$ cat config.mk
export PLATFORM = asap7
export DESIGN_NAME = tag_probe_issue
export DESIGN_NICKNAME = d
export VERILOG_FILES = /design/src/rtl/tag_probe_issue.sv
export SDC_FILE = /design/constraint.sdc
export NUM_CORES = 1
export LEC_CHECK = 0
export BUFFER_PORTS_ARGS = -buffer_cell BUFx3_ASAP7_75t_R
export CORE_AREA = 1 1 43.7 43.9
export CORNER = TC
export CTS_CLUSTER_SIZE = 40
export DETAILED_ROUTE_END_ITERATION = 8
export DIE_AREA = 0 0 44.7 44.9
export GPL_TIMING_DRIVEN = 0
export HOLD_SLACK_MARGIN = 15.0
export PLACE_DENSITY = 0.41
export SETUP_SLACK_MARGIN = 50.0
export SLEW_MARGIN = 20
export SYNTH_ARGS = -nofsm -noshare
export SYNTH_HDL_FRONTEND = slang
export SYNTH_SLANG_ARGS = --single-unit
export TNS_END_PERCENT = 50
$ cat constraint.sdc
# times in ps, capacitances in fF
create_clock -name clk -period 410 [get_ports clk]
set_input_delay 102.5 -clock clk [delete_from_list [all_inputs] [get_ports clk]]
set_output_delay 102.5 -clock clk [all_outputs]
set_load 5 [all_outputs]
$ cat src/rtl/tag_probe_issue.sv
// DRAM cache front end: arbitrates host AXI reads/writes and issues one tag+data probe per request,
// pushing the matching Tag FIFO entry, ROB ID record or write-buffer entry on the probe handshake.
module tag_probe_issue #(
  parameter int ADDR_WIDTH   = 64,
  parameter int DATA_WIDTH   = 512,
  parameter int ID_WIDTH     = 4,
  parameter int INDEX_WIDTH  = 14,
  parameter int OFFSET_WIDTH = 6,
  parameter int TID_WIDTH    = 4
) (
  input  logic                            clk,
  input  logic                            rst_n,
  input  logic [ID_WIDTH-1:0]             arid_i,
  input  logic [ADDR_WIDTH-1:0]           araddr_i,
  input  logic                            arvalid_i,
  output logic                            arready_o,
  input  logic [ID_WIDTH-1:0]             awid_i,
  input  logic [ADDR_WIDTH-1:0]           awaddr_i,
  input  logic                            awvalid_i,
  output logic                            awready_o,
  input  logic [DATA_WIDTH-1:0]           wdata_i,
  input  logic                            wvalid_i,
  output logic                            wready_o,
  output logic [ID_WIDTH-1:0]             bid_o,
  output logic                            bvalid_o,
  input  logic                            bready_i,
  output logic [ADDR_WIDTH-1:0]           mc_araddr_o,
  output logic                            mc_arvalid_o,
  input  logic                            mc_arready_i,
  input  logic                            tag_fifo_afull_i,
  output logic                            tag_fifo_wren_o,
  output logic [TID_WIDTH+ADDR_WIDTH:0]   tag_fifo_data_o,
  input  logic                            wbuffer_afull_i,
  output logic                            wbuffer_wren_o,
  output logic [DATA_WIDTH-1:0]           wbuffer_data_o,
  output logic                            rob_id_wren_o,
  output logic [TID_WIDTH-1:0]            rob_id_tid_o,
  output logic [ID_WIDTH-1:0]             rob_id_o,
  input  logic                            rob_retire_i
);

  localparam logic [1:0] S_IDLE = 2'd0;
  localparam logic [1:0] S_RD   = 2'd1;
  localparam logic [1:0] S_WR   = 2'd2;
  localparam logic [1:0] S_B    = 2'd3;

  localparam logic [TID_WIDTH:0]   CREDIT_FULL = {1'b1, {TID_WIDTH{1'b0}}};
  localparam logic [TID_WIDTH:0]   CREDIT_ONE  = 1;
  localparam logic [TID_WIDTH-1:0] TID_ONE     = 1;
  // Probe keeps only the set index bits; tag and line offset are zeroed.
  localparam logic [ADDR_WIDTH-1:0] INDEX_MASK =
    ((ADDR_WIDTH'(1) << INDEX_WIDTH) - ADDR_WIDTH'(1)) << OFFSET_WIDTH;

  logic [1:0]            state;
  logic                  last_wr;
  logic [TID_WIDTH-1:0]  tid_cnt;
  logic [TID_WIDTH:0]    credits;
  logic [ID_WIDTH-1:0]   id_q;
  logic [ADDR_WIDTH-1:0] addr_q;
  logic [DATA_WIDTH-1:0] wdata_q;

  logic idle, probing, rd_elig, wr_elig, grant_rd, grant_wr, alloc;

  always_comb begin
    idle     = (state == S_IDLE);
    probing  = (state == S_RD) || (state == S_WR);
    rd_elig  = arvalid_i && (credits != '0) && !tag_fifo_afull_i;
    wr_elig  = awvalid_i && wvalid_i && !tag_fifo_afull_i && !wbuffer_afull_i;
    // Contention goes to the kind that did not win last time.
    grant_rd = idle && rd_elig && (!wr_elig || last_wr);
    grant_wr = idle && wr_elig && !grant_rd;
    alloc    = (state == S_RD) && mc_arready_i;
  end

  assign arready_o       = grant_rd;
  assign awready_o       = grant_wr;
  assign wready_o        = grant_wr;
  assign mc_arvalid_o    = probing;
  assign mc_araddr_o     = addr_q & INDEX_MASK;
  assign tag_fifo_wren_o = probing && mc_arready_i;
  assign tag_fifo_data_o = (state == S_WR) ? {1'b1, {TID_WIDTH{1'b0}}, addr_q}
                                           : {1'b0, tid_cnt, addr_q};
  assign wbuffer_wren_o  = (state == S_WR) && mc_arready_i;
  assign wbuffer_data_o  = wdata_q;
  assign rob_id_wren_o   = alloc;
  assign rob_id_tid_o    = tid_cnt;
  assign rob_id_o        = id_q;
  assign bvalid_o        = (state == S_B);
  assign bid_o           = id_q;

  always_ff @(posedge clk) begin
    if (!rst_n) begin
      state   <= S_IDLE;
      last_wr <= 1'b1;
      tid_cnt <= '0;
      credits <= CREDIT_FULL;
      id_q    <= '0;
      addr_q  <= '0;
      wdata_q <= '0;
    end else begin
      case (state)
        S_IDLE: begin
          if (grant_rd)      state <= S_RD;
          else if (grant_wr) state <= S_WR;
        end
        S_RD:    if (mc_arready_i) state <= S_IDLE;
        S_WR:    if (mc_arready_i) state <= S_B;
        S_B:     if (bready_i)     state <= S_IDLE;
        default: state <= S_IDLE;
      endcase

      if (grant_rd) begin
        id_q    <= arid_i;
        addr_q  <= araddr_i;
        last_wr <= 1'b0;
      end else if (grant_wr) begin
        id_q    <= awid_i;
        addr_q  <= awaddr_i;
        wdata_q <= wdata_i;
        last_wr <= 1'b1;
      end

      if (alloc) tid_cnt <= tid_cnt + TID_ONE;

      // A retire arriving at full credit is spurious and dropped.
      if (alloc && !rob_retire_i)
        credits <= credits - CREDIT_ONE;
      else if (!alloc && rob_retire_i && (credits != CREDIT_FULL))
        credits <= credits + CREDIT_ONE;
    end
  end

endmodule

# After elaboration in Yosys (flattened, before gate mapping)
# Index checks and enable logic that the tools add are counted.
[op_classes]
n_addsub = 3
eq_ne = 8
n_mux = 15
bitwise_logic = 1
reduce_logical = 29
[op_table]
columns = ["operator", "n"]
rows = [
  ["$mux 64", 2],
  ["$mux 69", 1],
  ["$logic_and 1x1->1", 15],
  ["$mux 2", 5],
  ["$mux 5", 2],
  ["$mux 4", 2],
  ["$pmux 2 s4", 1],
  ["$logic_not 1->1", 6],
  ["$add 5x1->5 const B", 1],
  ["$ne 5x5->1 const B", 1],
  ["$reduce_bool 5->1", 1],
  ["$sub 5x1->5 const B", 1],
  ["$add 4x1->4 const B", 1],
  ["$eq 2x2->1 const B", 2],
  ["$ne 2x2->1 const B", 2],
  ["$reduce_and 4->1", 1],
  ["$reduce_bool 2->1", 2],
  ["$ne 3x3->1 const B", 1],
  ["$eq 2x1->1 const B", 1],
  ["$logic_not 2->1", 1],
  ["$logic_or 1x1->1", 2],
  ["$mux 1", 2],
  ["$ne 2x1->1 const B", 1],
  ["$reduce_and 2->1", 1],
  ["$not 1->1", 1],
]
[word_totals]
ff_bits = 592
wordCells = 63

# Longest topological paths before layout
# Gate-level depths: netlist (run 1).
[depth]
ltp_word = 11
depth_mapped = 10
mapped_depth_nobuf = 9

# Worst setup path before layout (run 1)
# Ideal clock, no wire load.
[synth_path]
path_kind = "input-to-output"
from = "in arvalid_i"
to = "out wready_o"
arrival_time_ps = 290.2
t_required_ps = 307.5
path_slack_ps = 17.3
cell_stages = 7
cell_sequence = "INVx1 OR4x2 NAND3x2 INVx3 BUFx6f BUFx2 BUFx2"
[synth_between]
elab_chain_len = 6
[synth_rtl]
columns = ["item", "line_no", "source"]
rows = [
  ["start, declared", "15", "input logic arvalid_i,"],
  ["$logic_and 1x1->1 (2 in a row)", "67", "rd_elig = arvalid_i && (credits != '0) && !tag_fifo_afull_i;"],
  ["$logic_and 1x1->1 (2 in a row)", "70", "grant_rd = idle && rd_elig && (!wr_elig || last_wr);"],
  ["$logic_not 1->1", "71", "grant_wr = idle && wr_elig && !grant_rd;"],
  ["$logic_and 1x1->1", "71", ""],
  ["end, declared", "23", "output logic wready_o,"],
]
# No other way between the ends.

# Final worst setup path (run 1)
[layout_path]
from = "reg credits[2]"
to = "out wready_o"
[layout_between]
elab_chain_len = 7
[layout_rtl]
columns = ["item", "line_no", "source"]
rows = [
  ["start, declared", "57", "logic [TID_WIDTH:0] credits;"],
  ["start signal, assigned", "127", "credits <= credits - CREDIT_ONE;"],
  ["start signal, assigned", "129", "credits <= credits + CREDIT_ONE;"],
  ["$reduce_bool 5->1", "67", ""],
  ["$logic_and 1x1->1 (2 in a row)", "67", ""],
  ["$logic_and 1x1->1 (2 in a row)", "70", ""],
  ["$logic_not 1->1", "71", ""],
  ["$logic_and 1x1->1", "71", ""],
]
# No other way between the ends.

==> results of run 1 <==
## worst max-delay path, stage by stage, from the launching register on
cell and delay [ps]:
DFFHQNx1 54, AND5x1 32, OR4x2 48, NAND3x2 25, INVx5 12, BUFx12f 19
BUFx12f 18, BUFx12f 20, BUFx12f 16
## cell usage after synthesis, drive strengths merged
library cell / instances / area share
OR4: 1 / 0.00034
AOI21: 1 / 0.00034
OR5: 3 / 0.0010
FA: 2 / 0.0012
AOI211: 1 / 0.00050
DFFHQN: 592 / 0.50
NAND2: 2 / 0.00050
AND4: 4 / 0.0012
AO32: 68 / 0.023
AND5: 1 / 0.00034
OR2: 514 / 0.13
AND2: 6 / 0.0015
OR3: 5 / 0.0013
INV: 602 / 0.076
AO21: 74 / 0.019
AND3: 7 / 0.0021
NOR3: 1 / 0.00046
OAI21: 2 / 0.00067
XOR2: 1 / 0.00046
TIELO: 1 / 0.00013
XNOR2: 3 / 0.0014
OA21: 2 / 0.00059
BUF: 274 / 0.066
NOR2: 5 / 0.0013
OA31: 1 / 0.00063
NAND3: 1 / 0.00084
OA211: 517 / 0.17
## registers in the layout (all words and copies together), names as in the netlist
| name | cells |
|---|---|
| wbuffer_data_o | 512 |
| state | 2 |
| rob_id_tid_o | 4 |
| credits | 5 |
| addr_q | 64 |
| bid_o | 4 |
| last_wr | 1 |
## worst max path at each step
stage                           startpoint       end  cells after the start
after floorplan                  arvalid_i  wready_o                      7
after global placement    tag_fifo_afull_i  wready_o                      9
after detailed placement  tag_fifo_afull_i  wready_o                      9
after CTS                       credits[3]  wready_o                      8
after global routing            credits[2]  wready_o                      8
final                           credits[2]  wready_o                      8
## metrics by stage
| stage | instances | worst slack (ps) | utilization |
|---|---|---|---|
| finish | 4489 | -37.0 | 0.273 |
| CTS | 4484 | -62.1 | 0.273 |
| floorplan | 2740 | 50.1 | - |
| global placement | 4407 | -43.5 | 0.260 |
| global route | 4489 | -61.1 | 0.273 |
| detailed placement | 4407 | -38.6 | 0.260 |
## cell usage in the layout, fill, tap and decap left out, types with 21 or more instances in the layout
master,count
AO32x1,68
TIELOx1,50
BUFx4f,21
DFFHQNx1,592
BUFx24,37
OR2x2,514
BUFx3,1333
INVx1,598
AO21x1,54
OA211x2,517
BUFx2,188
## cells by family after synthesis
group | after synthesis | share of synthesized area
compound gates | 666 | 0.218
xor+xnor | 4 | 0.00185
fa+ha+maj | 2 | 0.00117
buf+inv | 876 | 0.142
flops | 592 | 0.497
other cells | 1 | 0.000126
simple gates | 550 | 0.140
## metal layers
layer | vias to the layer above | share of wire | GRT usage
M1 | 11276 | - | -
M2 | 15681 | 0.36 | 0.187
M3 | 2160 | 0.39 | 0.161
M4 | 908 | 0.15 | 0.0693
M5 | 2 | 0.11 | 0.0551
M6 | 0 | 0 | 0
M7 | - | 0 | 0
## cell type report
| cell class | count | area [um^2] |
|---|---|---|
| clock inverters | 5 | 0.860 |
| tie cells | 50 | 2.19 |
| fillers | 8508 | 1320 |
| clock buffers | 60 | 20.1 |
| well taps | 396 | 11.5 |
| multi-input cells | 1222 | 126 |
| flip-flops and latches | 592 | 173 |
| plain buffers | 274 | 24.5 |
| inverters | 602 | 26.5 |
| repair buffers | 1288 | 113 |
## power groups by stage
stage               Sequential (W)  Combinational (W)  Clock [W]
floorplan                  0.00189           0.000372          0
global placement           0.00189           0.000688          0
finish                     0.00184           0.000693    0.00176
detailed placement         0.00189           0.000687          0
global route               0.00184           0.000724    0.00184
CTS                        0.00184           0.000699    0.00179
## what timing repair did
| item | 4_1_cts | 5_1_grt |
|---|---|---|
| setup buffers | 12 | 5 |
| resized for setup | 38 | 27 |
| endpoints found under the setup margin | 332 | 120 |
| pin swaps | 5 | 3 |
| hold endpoints to repair | 0 | 0 |
| cloned | 0 | 0 |
==> metrics.md, run 1 <==
| Metric | Value |
|---|---|
| Psw | 0.00104 W |
| Drt total wl | 16.6 mm |
| Switching share of power | 0.243 |
| Hold Path Class | input pin to flop |
| Comb power frac | 0.162 |
| CTS Buf Count | 39 |
| Io pins | 1323 |
| Worst EP arrival | approximately 340 ps |
| Placeable core region | 0.00182 mm^2 |
| Setup slack, reg-to-reg | about 64 ps |
| Overall power | 0.00429 W |
| N_diodes | 0 |
| DRT Pass-1 Iters | 4 |
| Antenna-violating nets left | 0 |
| WL/cell | 3.69 um |
| Static leakage | 594 nW |
| Half-perimeter wire length after placement | 13.8 mm |
| M3 wire length | 6.52 mm |
| Pin count of the biggest net entering global routing | 21 |
| Die area | 0.00201 mm^2 |
| Critical path fanouts, max | 6 |
| Worst r2r dst | wbuffer_data_o[508] |
| Hold Buf Count CTS | 0 |
| Final nets | between 4000 and 5000 |
| Clock sink total | 592 |
| Clock Power Share | 0.410 |
| Initial Util | 0.191 |
| Synthesis Warnings | 1 |
| CP endpoint kind | output pin |
| DRC | 0 |
| Hold Crit Depth | 3 |
| Vias in the first global route | 27286 |
| Critical path launch point type | flop |
| Synth Instances | roughly 2700 |
| DR WL M4 | 2.41 mm |
| Worst hold path startpoint | araddr_i[41] |
| Unique masters post-synth | 35 |
| Final TNS setup | -67.3 ps |
| PD cells | 8620 mW/mm^2 |
| Placement-stage cell area | 473 um^2 |
| Wire length of the first global-routing pass | 21.7 mm |
| Routability cong. | 0.600 |
| Fmax | 2.24 GHz |
| IO Port Bufs | 1271 |
| Final worst path period share | 1.09 |
| Detailed-route via count | 30027 |
| Syn Area/Cell | roughly 0.13 um^2 |
| Max-slew violation count | 0 |
| RSZ-0062 raised after global routing | yes |
| Site Rows | 158 |
| Total grt overflow | 0 |
| Worst hold slack | between 40 and 50 ps |
| Slew headroom | 0.762 |
| Final setup viols | 3 |
| Sequential share of the synthesized area | 0.497 |
| Skew-Pair Late Insertion Delay | 90 ps |
| Max-cap violation count | 0 |
| Slew @ Worst Pin | 76.0 ps |
| FF-to-FF Start | credits[2] |
| Maximum VDD drop | 5.34 mV |
| Initial drt markers | about 470 |
| Worst EP required | 308 ps |
| Final instance area | between 400 and 500 um^2 |
| Worst Clk Skew | about 11 ps |
| Failing checks | negative setup slack |
| Die width | 44.7 um |
| Worst Reg2Reg Path Length in Cells | 9 |
| H-Tree Level Count | 2 |
| Status | finished with violations |
| Final Hold Viols | 0 |
| P_int | ~0.0032 W |
| Longest Clk Path Bufs | 3 |
| Hold EP | addr_q[41] |
| WS Path Type | flop to output pin |
| Tmin final | 447 ps |
| Reg power frac | 0.428 |
| Synthesis-to-layout area growth | 43.2% |
| Register bit count reported by yosys | 592 |
| Die height | around 45 um |
| Vias/cell | 6.69 |
| Mapped cell area | 348 um^2 |
| Clk slew on worst S/H paths | 16 ps |
| CTS Root Cell | BUFx16f |
| Total GRT Usage | 0.0944 |
| Post-route setup slack | -37.0 ps |
| Wl on M2 | 5.90 mm |
| Share of post-route cells with drive strength above 1 | 0.660 |
| CTS tree | built |
(Power assumes the default switching activity.)
==> run 2: changes to the inputs <==
--- a/config.mk
+++ b/config.mk
@@ -8,6 +8,7 @@
 export BUFFER_PORTS_ARGS = -buffer_cell BUFx3_ASAP7_75t_R
 export CORE_AREA = 1 1 43.7 43.9
 export CORNER = TC
+export CTS_BUF_LIST = BUFx8_ASAP7_75t_R
 export CTS_CLUSTER_SIZE = 40
 export DETAILED_ROUTE_END_ITERATION = 8
 export DIE_AREA = 0 0 44.7 44.9
==> run 2 against run 1 <==
Against the previous run: largest power group unchanged; via count rose by 0.68%; utilization fell by 0.054 points; the flow still finishes with violations (negative setup slack); non-clock buffer count did not move; largest cell class unchanged; maximum frequency fell by 2.1%; cell count rose by 1.7%; global-route usage rose by 0.14 points; power fell by 4.5%; first-iteration DRC count rose by 9.7%; clock power fell by 11%.
==> metrics.md, run 2 (same netlist as run 1, synthesis figures left out) <==
| Metric | Value |
|---|---|
| Status | finished with violations |
| Failing checks | negative setup slack |
| WS Path Type | flop to output pin |
| Critical path launch point | credits[2] |
| Initial drt markers | 520 (+9.7%) |
| Static leakage | 587 nW (-1.2%) |
| H-Tree Level Count | 3 (+1) |
| CTS Buf Count | 82 (+110%) |
| DRT Pass-1 Iters | 4 (unchanged) |
| Final Hold Viols | 0 (unchanged) |
| Worst Reg2Reg Path Length in Cells | 9 (unchanged) |
| Die area | 0.00201 mm^2 (unchanged) |
| Top cell family by delay on the critical path | simple AND/OR/NAND/NOR gates |
| Pre-CTS setup slack | -38.6 ps (unchanged) |
| Die height | 44.9 um (unchanged) |
| Max-slew violation count | 0 (unchanged) |
| Routability cong. | 0.600 (unchanged) |
| Slowest stage delay, CP | 54 ps (about the same) |
| CP cell instances | AND5x1 -> OR4x2 -> NAND3x2 -> INVx5 -> BUFx12f -> BUFx12f -> BUFx12f -> BUFx12f |
| Total GRT Usage | 0.0959 (+0.00141) |
| FF-to-FF Start | credits[2] |
| Area of the multi-input gates | 126 um^2 (about the same) |
| Worst r2r dst | wbuffer_data_o[241] |
| Worst hold path startpoint | araddr_i[18] |
| Clock sink total | 592 (unchanged) |
| Worst EP required | 308 ps (about the same) |
| Placeable core region | 0.00182 mm^2 (unchanged) |
| Worst Clk Skew | 5.65 ps (-5.60 ps) |
| Commonest non-fill, non-tap cell in the layout | BUFx3 |
| Maximum VDD drop | 2.83 mV (-47%) |
| Longest Clk Path Bufs | 3 (unchanged) |
| Most frequent cells in the layout | 1349 x BUFx3, 627 x INVx1, 592 x DFFHQNx1, 517 x OA211x2, 514 x OR2x2 |
| Detailed-route via count | 30232 (+0.68%) |
| Tmin final | 457 ps (+9.78 ps) |
| N_diodes | 0 (unchanged) |
| Slew @ Worst Pin | 77.3 ps (+1.23 ps) |
| WL/cell | 3.66 um (-0.97%) |
| Half-perimeter wire length after placement | 13.8 mm (unchanged) |
| CTS tree | built |
| Initial Util | 0.191 (unchanged) |
| Vias/cell | 6.62 (-1.0%) |
| Vias in the first global route | 27786 (+1.8%) |
| Slew headroom | 0.759 (-0.00383) |
| Max-cap violation count | 0 (unchanged) |
| Drt total wl | 16.7 mm (+0.75%) |
| Post-route setup slack | -46.8 ps (-9.78 ps) |
| DRC | 0 (unchanged) |
| CP bufs+invs | 5 (unchanged) |
| Wl on M2 | 5.90 mm (+0.10%) |
| Clk slew on worst S/H paths | 15 ps (about the same) |
| Final TNS setup | -98.1 ps (-30.7 ps) |
| PD cells | 8250 mW/mm^2 (-4.3%) |
| Setup slack, reg-to-reg | 65 ps (+2 ps) |
| Worst hold slack | 36.7 ps (-9.95 ps) |
| Worst EP arrival | 354 ps (+10 ps) |
| Fmax | 2.19 GHz (-2.1%) |
| RSZ-0062 raised after global routing | yes |
| Synthesis-to-layout area growth | 42.9% |
| CTS Root Cell | BUFx8 |
| Die width | 44.7 um (unchanged) |
| Max FFs per register | 512 (unchanged) |
| Pin count of the biggest net entering global routing | 11 (-48%) |
| Final worst path period share | 1.11 (+0.0239) |
| Slowest stage cell, crit path | DFFHQNx1 |
| Final nets | 4772 (+0.91%) |
| Critical path launch point type | flop |
| Register area | 173 um^2 (unchanged) |
| Finished Core Util | 0.273 (-0.000537) |
| IO Port Bufs | 1271 (unchanged) |
| Critical path fanouts, max | 6 (unchanged) |
| Share of post-route cells with drive strength above 1 | 0.660 (about the same) |
| Io pins | 1323 (unchanged) |
| M3 wire length | 6.52 mm (about the same) |
| Layout fillers | 8588 (+0.94%) |
| Placement-stage cell area | 473 um^2 (unchanged) |
| Final setup viols | 3 (unchanged) |
| Hold Crit Depth | 3 (unchanged) |
| Critical Path Most Common Cell | BUFx12f |
| Total grt overflow | 0 (unchanged) |
| Wire length of the first global-routing pass | 21.8 mm (+0.87%) |
| Hold Path Class | input pin to flop |
| Final instance area | 497 um^2 (-0.20%) |
| CP endpoint kind | output pin |
| Hold EP | addr_q[18] |
| Skew-Pair Late Insertion Delay | 100 ps (+10 ps) |
| DR WL M4 | 2.47 mm (+2.3%) |
| Site Rows | 158 (unchanged) |
| Antenna-violating nets left | 0 (unchanged) |
run 2: cell count changes in the layout (fill, tap and decap cells not counted), sizes merged:
cell / before / now
BUF: 1622 / 1668
INV: 605 / 639
CKINVDC: 2 / 0
run 2: tightest hold or removal path, stage by stage:
cell    delay [ps]
BUFx3           13
AO32x1          18
AO21x1          17
run 2: worst max-delay path by stage:
stage,endpoint,depth (start not counted)
after global placement,wready_o,9
after floorplan,wready_o,7
after global routing,wready_o,8
final,wready_o,8
after CTS,wready_o,8
after detailed placement,wready_o,9
run 2: per-layer routing:
layer | track usage | share of wire | vias up
M1 | - | - | 11397
M6 | 0 | 0 | 0
M2 | 0.187 | 0.35 | 15677
M7 | 0 | 0 | -
M3 | 0.161 | 0.39 | 2213
M5 | 0.0610 | 0.11 | 2
M4 | 0.0723 | 0.15 | 943
run 2: through the flow:
stage,cells,total power [W]
final,4567,0.00410
after global routing,4567,0.00423
after CTS,4562,0.00414
after detailed placement,4407,0.00258
after global placement,4407,0.00258
after floorplan,2740,0.00226
run 2: report_power, final:
| part | total [W] | switching (W) | internal [W] |
|---|---|---|---|
| clock network | 0.00157 | 0.000678 | 0.000887 |
| logic | 0.000693 | 0.000351 | 0.000341 |
| registers | 0.00184 | 0.0000192 | 0.00182 |
| total | 0.00410 | 0.00105 | 0.00305 |
run 2: cell type report:
cell class,instances,area share
buffer,274,0.0476
clock buffer,106,0.0373
clock inverter,37,0.00364
inverter,602,0.0533
multi-input combinational,1222,0.254
sequential,592,0.348
tap,396,0.0232
tie,50,0.00440
timing repair buffer,1288,0.229
run 2: repair_timing:
item                                    in CTS  in global routing
gates resized for setup                     35                 16
hold buffers                                 0                  0
endpoints found under the hold margin        0                  0
endpoints found under the setup margin      49                219
setup buffers                               12                  5
pin swaps                                    5                  4
cloned                                       0                  0
==> run 3: changes to the inputs <==
--- a/config.mk
+++ b/config.mk
@@ -6,12 +6,12 @@
 export NUM_CORES = 1
 export LEC_CHECK = 0
 export BUFFER_PORTS_ARGS = -buffer_cell BUFx3_ASAP7_75t_R
-export CORE_AREA = 1 1 43.7 43.9
+export CORE_AREA = 1 1 44 44.2
 export CORNER = TC
 export CTS_BUF_LIST = BUFx8_ASAP7_75t_R
 export CTS_CLUSTER_SIZE = 40
 export DETAILED_ROUTE_END_ITERATION = 8
-export DIE_AREA = 0 0 44.7 44.9
+export DIE_AREA = 0 0 45 45.2
 export GPL_TIMING_DRIVEN = 0
 export HOLD_SLACK_MARGIN = 15.0
 export PLACE_DENSITY = 0.41
==> run 3 against run 2 <==
Against the previous run: first-iteration DRC count up 12%; via count up 3.0%; clock power about the same; global-route usage down 0.095 points; the run still ends with negative setup slack unresolved.
==> metrics.md, run 3 (same netlist as run 1, synthesis figures left out) <==
| Metric | Value |
|---|---|
| PD cells | 8110 mW/mm^2 (-1.7%) |
| Max FFs per register | 512 (unchanged) |
| Total grt overflow | 0 (unchanged) |
| CTS Root Cell | BUFx8 |
| Initial drt markers | 581 (+12%) |
| Antenna-violating nets left | 0 (unchanged) |
| Reg power frac | 0.446 (-0.003) |
| Wl on M2 | 5.99 mm (+1.5%) |
| Fmax | 2.13 GHz (-2.5%) |
| Slew @ Worst Pin | 102 ps (+24.3 ps) |
| Worst r2r dst | wbuffer_data_o[107] |
| Hold EP | addr_q[37] |
| Synthesis-to-layout area growth | 46.3% |
| Final Hold Viols | 0 (unchanged) |
| Worst hold path startpoint | araddr_i[37] |
| H-Tree Level Count | 3 (unchanged) |
| Post-route setup slack | -58.5 ps (-11.6 ps) |
| WS Path Type | flop to output pin |
| Worst Reg2Reg Path Length in Cells | 11 (+2) |
| Detailed-route via count | 31142 (+3.0%) |
| Most frequent cells in the layout | 1326 x BUFx3, 629 x INVx1, 592 x DFFHQNx1, 517 x OA211x2, 514 x OR2x2 |
| Pin count of the biggest net entering global routing | 11 (unchanged) |
| Final TNS setup | -111 ps (-12.5 ps) |
| DRT Pass-1 Iters | 4 (unchanged) |
| CTS Buf Count | 83 (+1.2%) |
| Total GRT Usage | 0.0949 (-0.000951) |
| Wire length of the first global-routing pass | 21.9 mm (+0.25%) |
| Routability cong. | 0.599 (-0.22%) |
| Max-slew violation count | 0 (unchanged) |
| Failing checks | negative setup slack |
| Vias in the first global route | 27774 (-0.043%) |
| Hold Path Class | input pin to flop |
| Drt total wl | 17.0 mm (+2.0%) |
| Static leakage | 622 nW (+5.9%) |
| DRC | 0 (unchanged) |
| Site Rows | 159 (+0.63%) |
| Die width | 45 um (+0.67%) |
| Placeable core region | 0.00184 mm^2 (+1.3%) |
| Final setup viols | 3 (unchanged) |
| Commonest non-fill, non-tap cell in the layout | BUFx3 |
| Longest Clk Path Bufs | 3 (unchanged) |
| Clock Power Share | 0.381 (about the same) |
| Maximum VDD drop | 2.61 mV (-7.6%) |
| Critical path launch point type | flop |
| Switching share of power | 0.257 (+0.00163) |
| Psw | 0.00106 W (+1.3%) |
| Skew-Pair Late Insertion Delay | 100 ps (about the same) |
| Final nets | 4814 (+0.88%) |
| Max-cap violation count | 0 (unchanged) |
| Worst EP required | 308 ps (about the same) |
| IO Port Bufs | 1271 (unchanged) |
| Placement-stage cell area | 473 um^2 (about the same) |
| Clock sink total | 592 (unchanged) |
| Worst EP arrival | 366 ps (+12 ps) |
| Setup slack, reg-to-reg | 20 ps (-45 ps) |
| Comb power frac | 0.173 (+0.004) |
| M3 wire length | 6.81 mm (+4.6%) |
| Critical path fanouts, max | 4 (-2) |
| WL/cell | 3.69 um (+1.0%) |
| FF-to-FF Start | credits[4] |
| Half-perimeter wire length after placement | 14.0 mm (+0.91%) |
| Vias/cell | 6.75 (+2.0%) |
| Worst hold slack | 35.1 ps (-1.59 ps) |
| RSZ-0062 raised after global routing | yes |
| Worst Clk Skew | 6.37 ps (+0.720 ps) |
| Hold Crit Depth | 3 (unchanged) |
| Slew headroom | 0.683 (-0.0759) |
| CP endpoint kind | output pin |
| Initial Util | 0.189 (-0.00240) |
| Final instance area | 509 um^2 (+2.4%) |
| Tmin final | 468 ps (+11.6 ps) |
| Die area | 0.00203 mm^2 (+1.3%) |
| Status | finished with violations |
| CTS tree | built |
| N_diodes | 0 (unchanged) |
| DR WL M4 | 2.36 mm (-4.3%) |
| P_int | 0.00306 W (+0.48%) |
| Clk slew on worst S/H paths | 15 ps (about the same) |
| Io pins | 1323 (unchanged) |
| Die height | 45.2 um (+0.67%) |
| Share of post-route cells with drive strength above 1 | 0.663 (+0.00324) |
| Final worst path period share | 1.14 (+0.0284) |
[run 3: cell types whose count changed in the layout (fill, tap and decap cells not counted), sizes merged]
cell,delta
BUF,+41
INV,+2
[run 3: metal layers]
metal,share of wire,vias to the layer above,GRT usage
M1,-,11482,-
M5,0.11,0,0.0644
M3,0.40,2310,0.161
M4,0.14,993,0.0638
M6,0,0,0
M7,0,-,0
M2,0.35,16357,0.187
[run 3: final cells by class]
type	count	area, um^2
flip-flops and latches	592	173
clock inverters	39	1.91
multi-input cells	1222	126
well taps	398	11.6
clock buffers	106	18.5
fillers	8714	1330
plain buffers	274	28.5
tie cells	50	2.19
repair buffers	1329	121
inverters	602	26.5
[run 3: worst max-delay path: stages, from the launching register on]
cell and delay, ps:
DFFHQNx1 64, AND5x1 33, OR4x2 48, NAND3x2 24
INVx4 13, BUFx12f 20, BUFx12f 19, BUFx12f 18
BUFx12f 16
[run 3: what timing repair did]
action / 4_1_cts / 5_1_grt
pin swaps: 7 / 89
resized for setup: 54 / 158
setup buffers: 7 / 23
hold buffers: 1 / 0
cloned: 1 / 26
endpoints found under the hold margin: 1 / 0
endpoints found under the setup margin: 116 / 561
[run 3: power by group through the flow]
stage | clock (W) | combinational [W] | sequential [W]
CTS | 0.00160 | 0.000699 | 0.00184
global route | 0.00167 | 0.000742 | 0.00184
global placement | 0 | 0.000691 | 0.00189
detailed placement | 0 | 0.000690 | 0.00189
finish | 0.00157 | 0.000713 | 0.00184
floorplan | 0 | 0.000372 | 0.00189
[run 3: worst max path at each step]
| stage | startpoint | endpoint | slack (ps) | cells after the start |
|---|---|---|---|---|
| 6_report | credits[4] | wready_o | -58 | 8 |
| 5_1_grt | credits[3] | wready_o | -83 | 8 |
| 4_1_cts | credits[3] | wready_o | -85 | 8 |
| 3_5_place_dp | tag_fifo_afull_i | wready_o | -34 | 9 |
| 3_3_place_gp | tag_fifo_afull_i | wready_o | -35 | 9 |
| 2_1_floorplan | arvalid_i | wready_o | 50 | 7 |
[run 3: through the flow]
stage | setup WS (ps) | instances | util | power [W]
global route | -82.6 | 4612 | 0.276 | 0.00425
CTS | -85.1 | 4563 | 0.269 | 0.00414
finish | -58.5 | 4612 | 0.276 | 0.00413
global placement | -35.0 | 4409 | 0.257 | 0.00258
floorplan | 50.1 | 2740 | - | 0.00226
detailed placement | -34.5 | 4409 | 0.257 | 0.00258
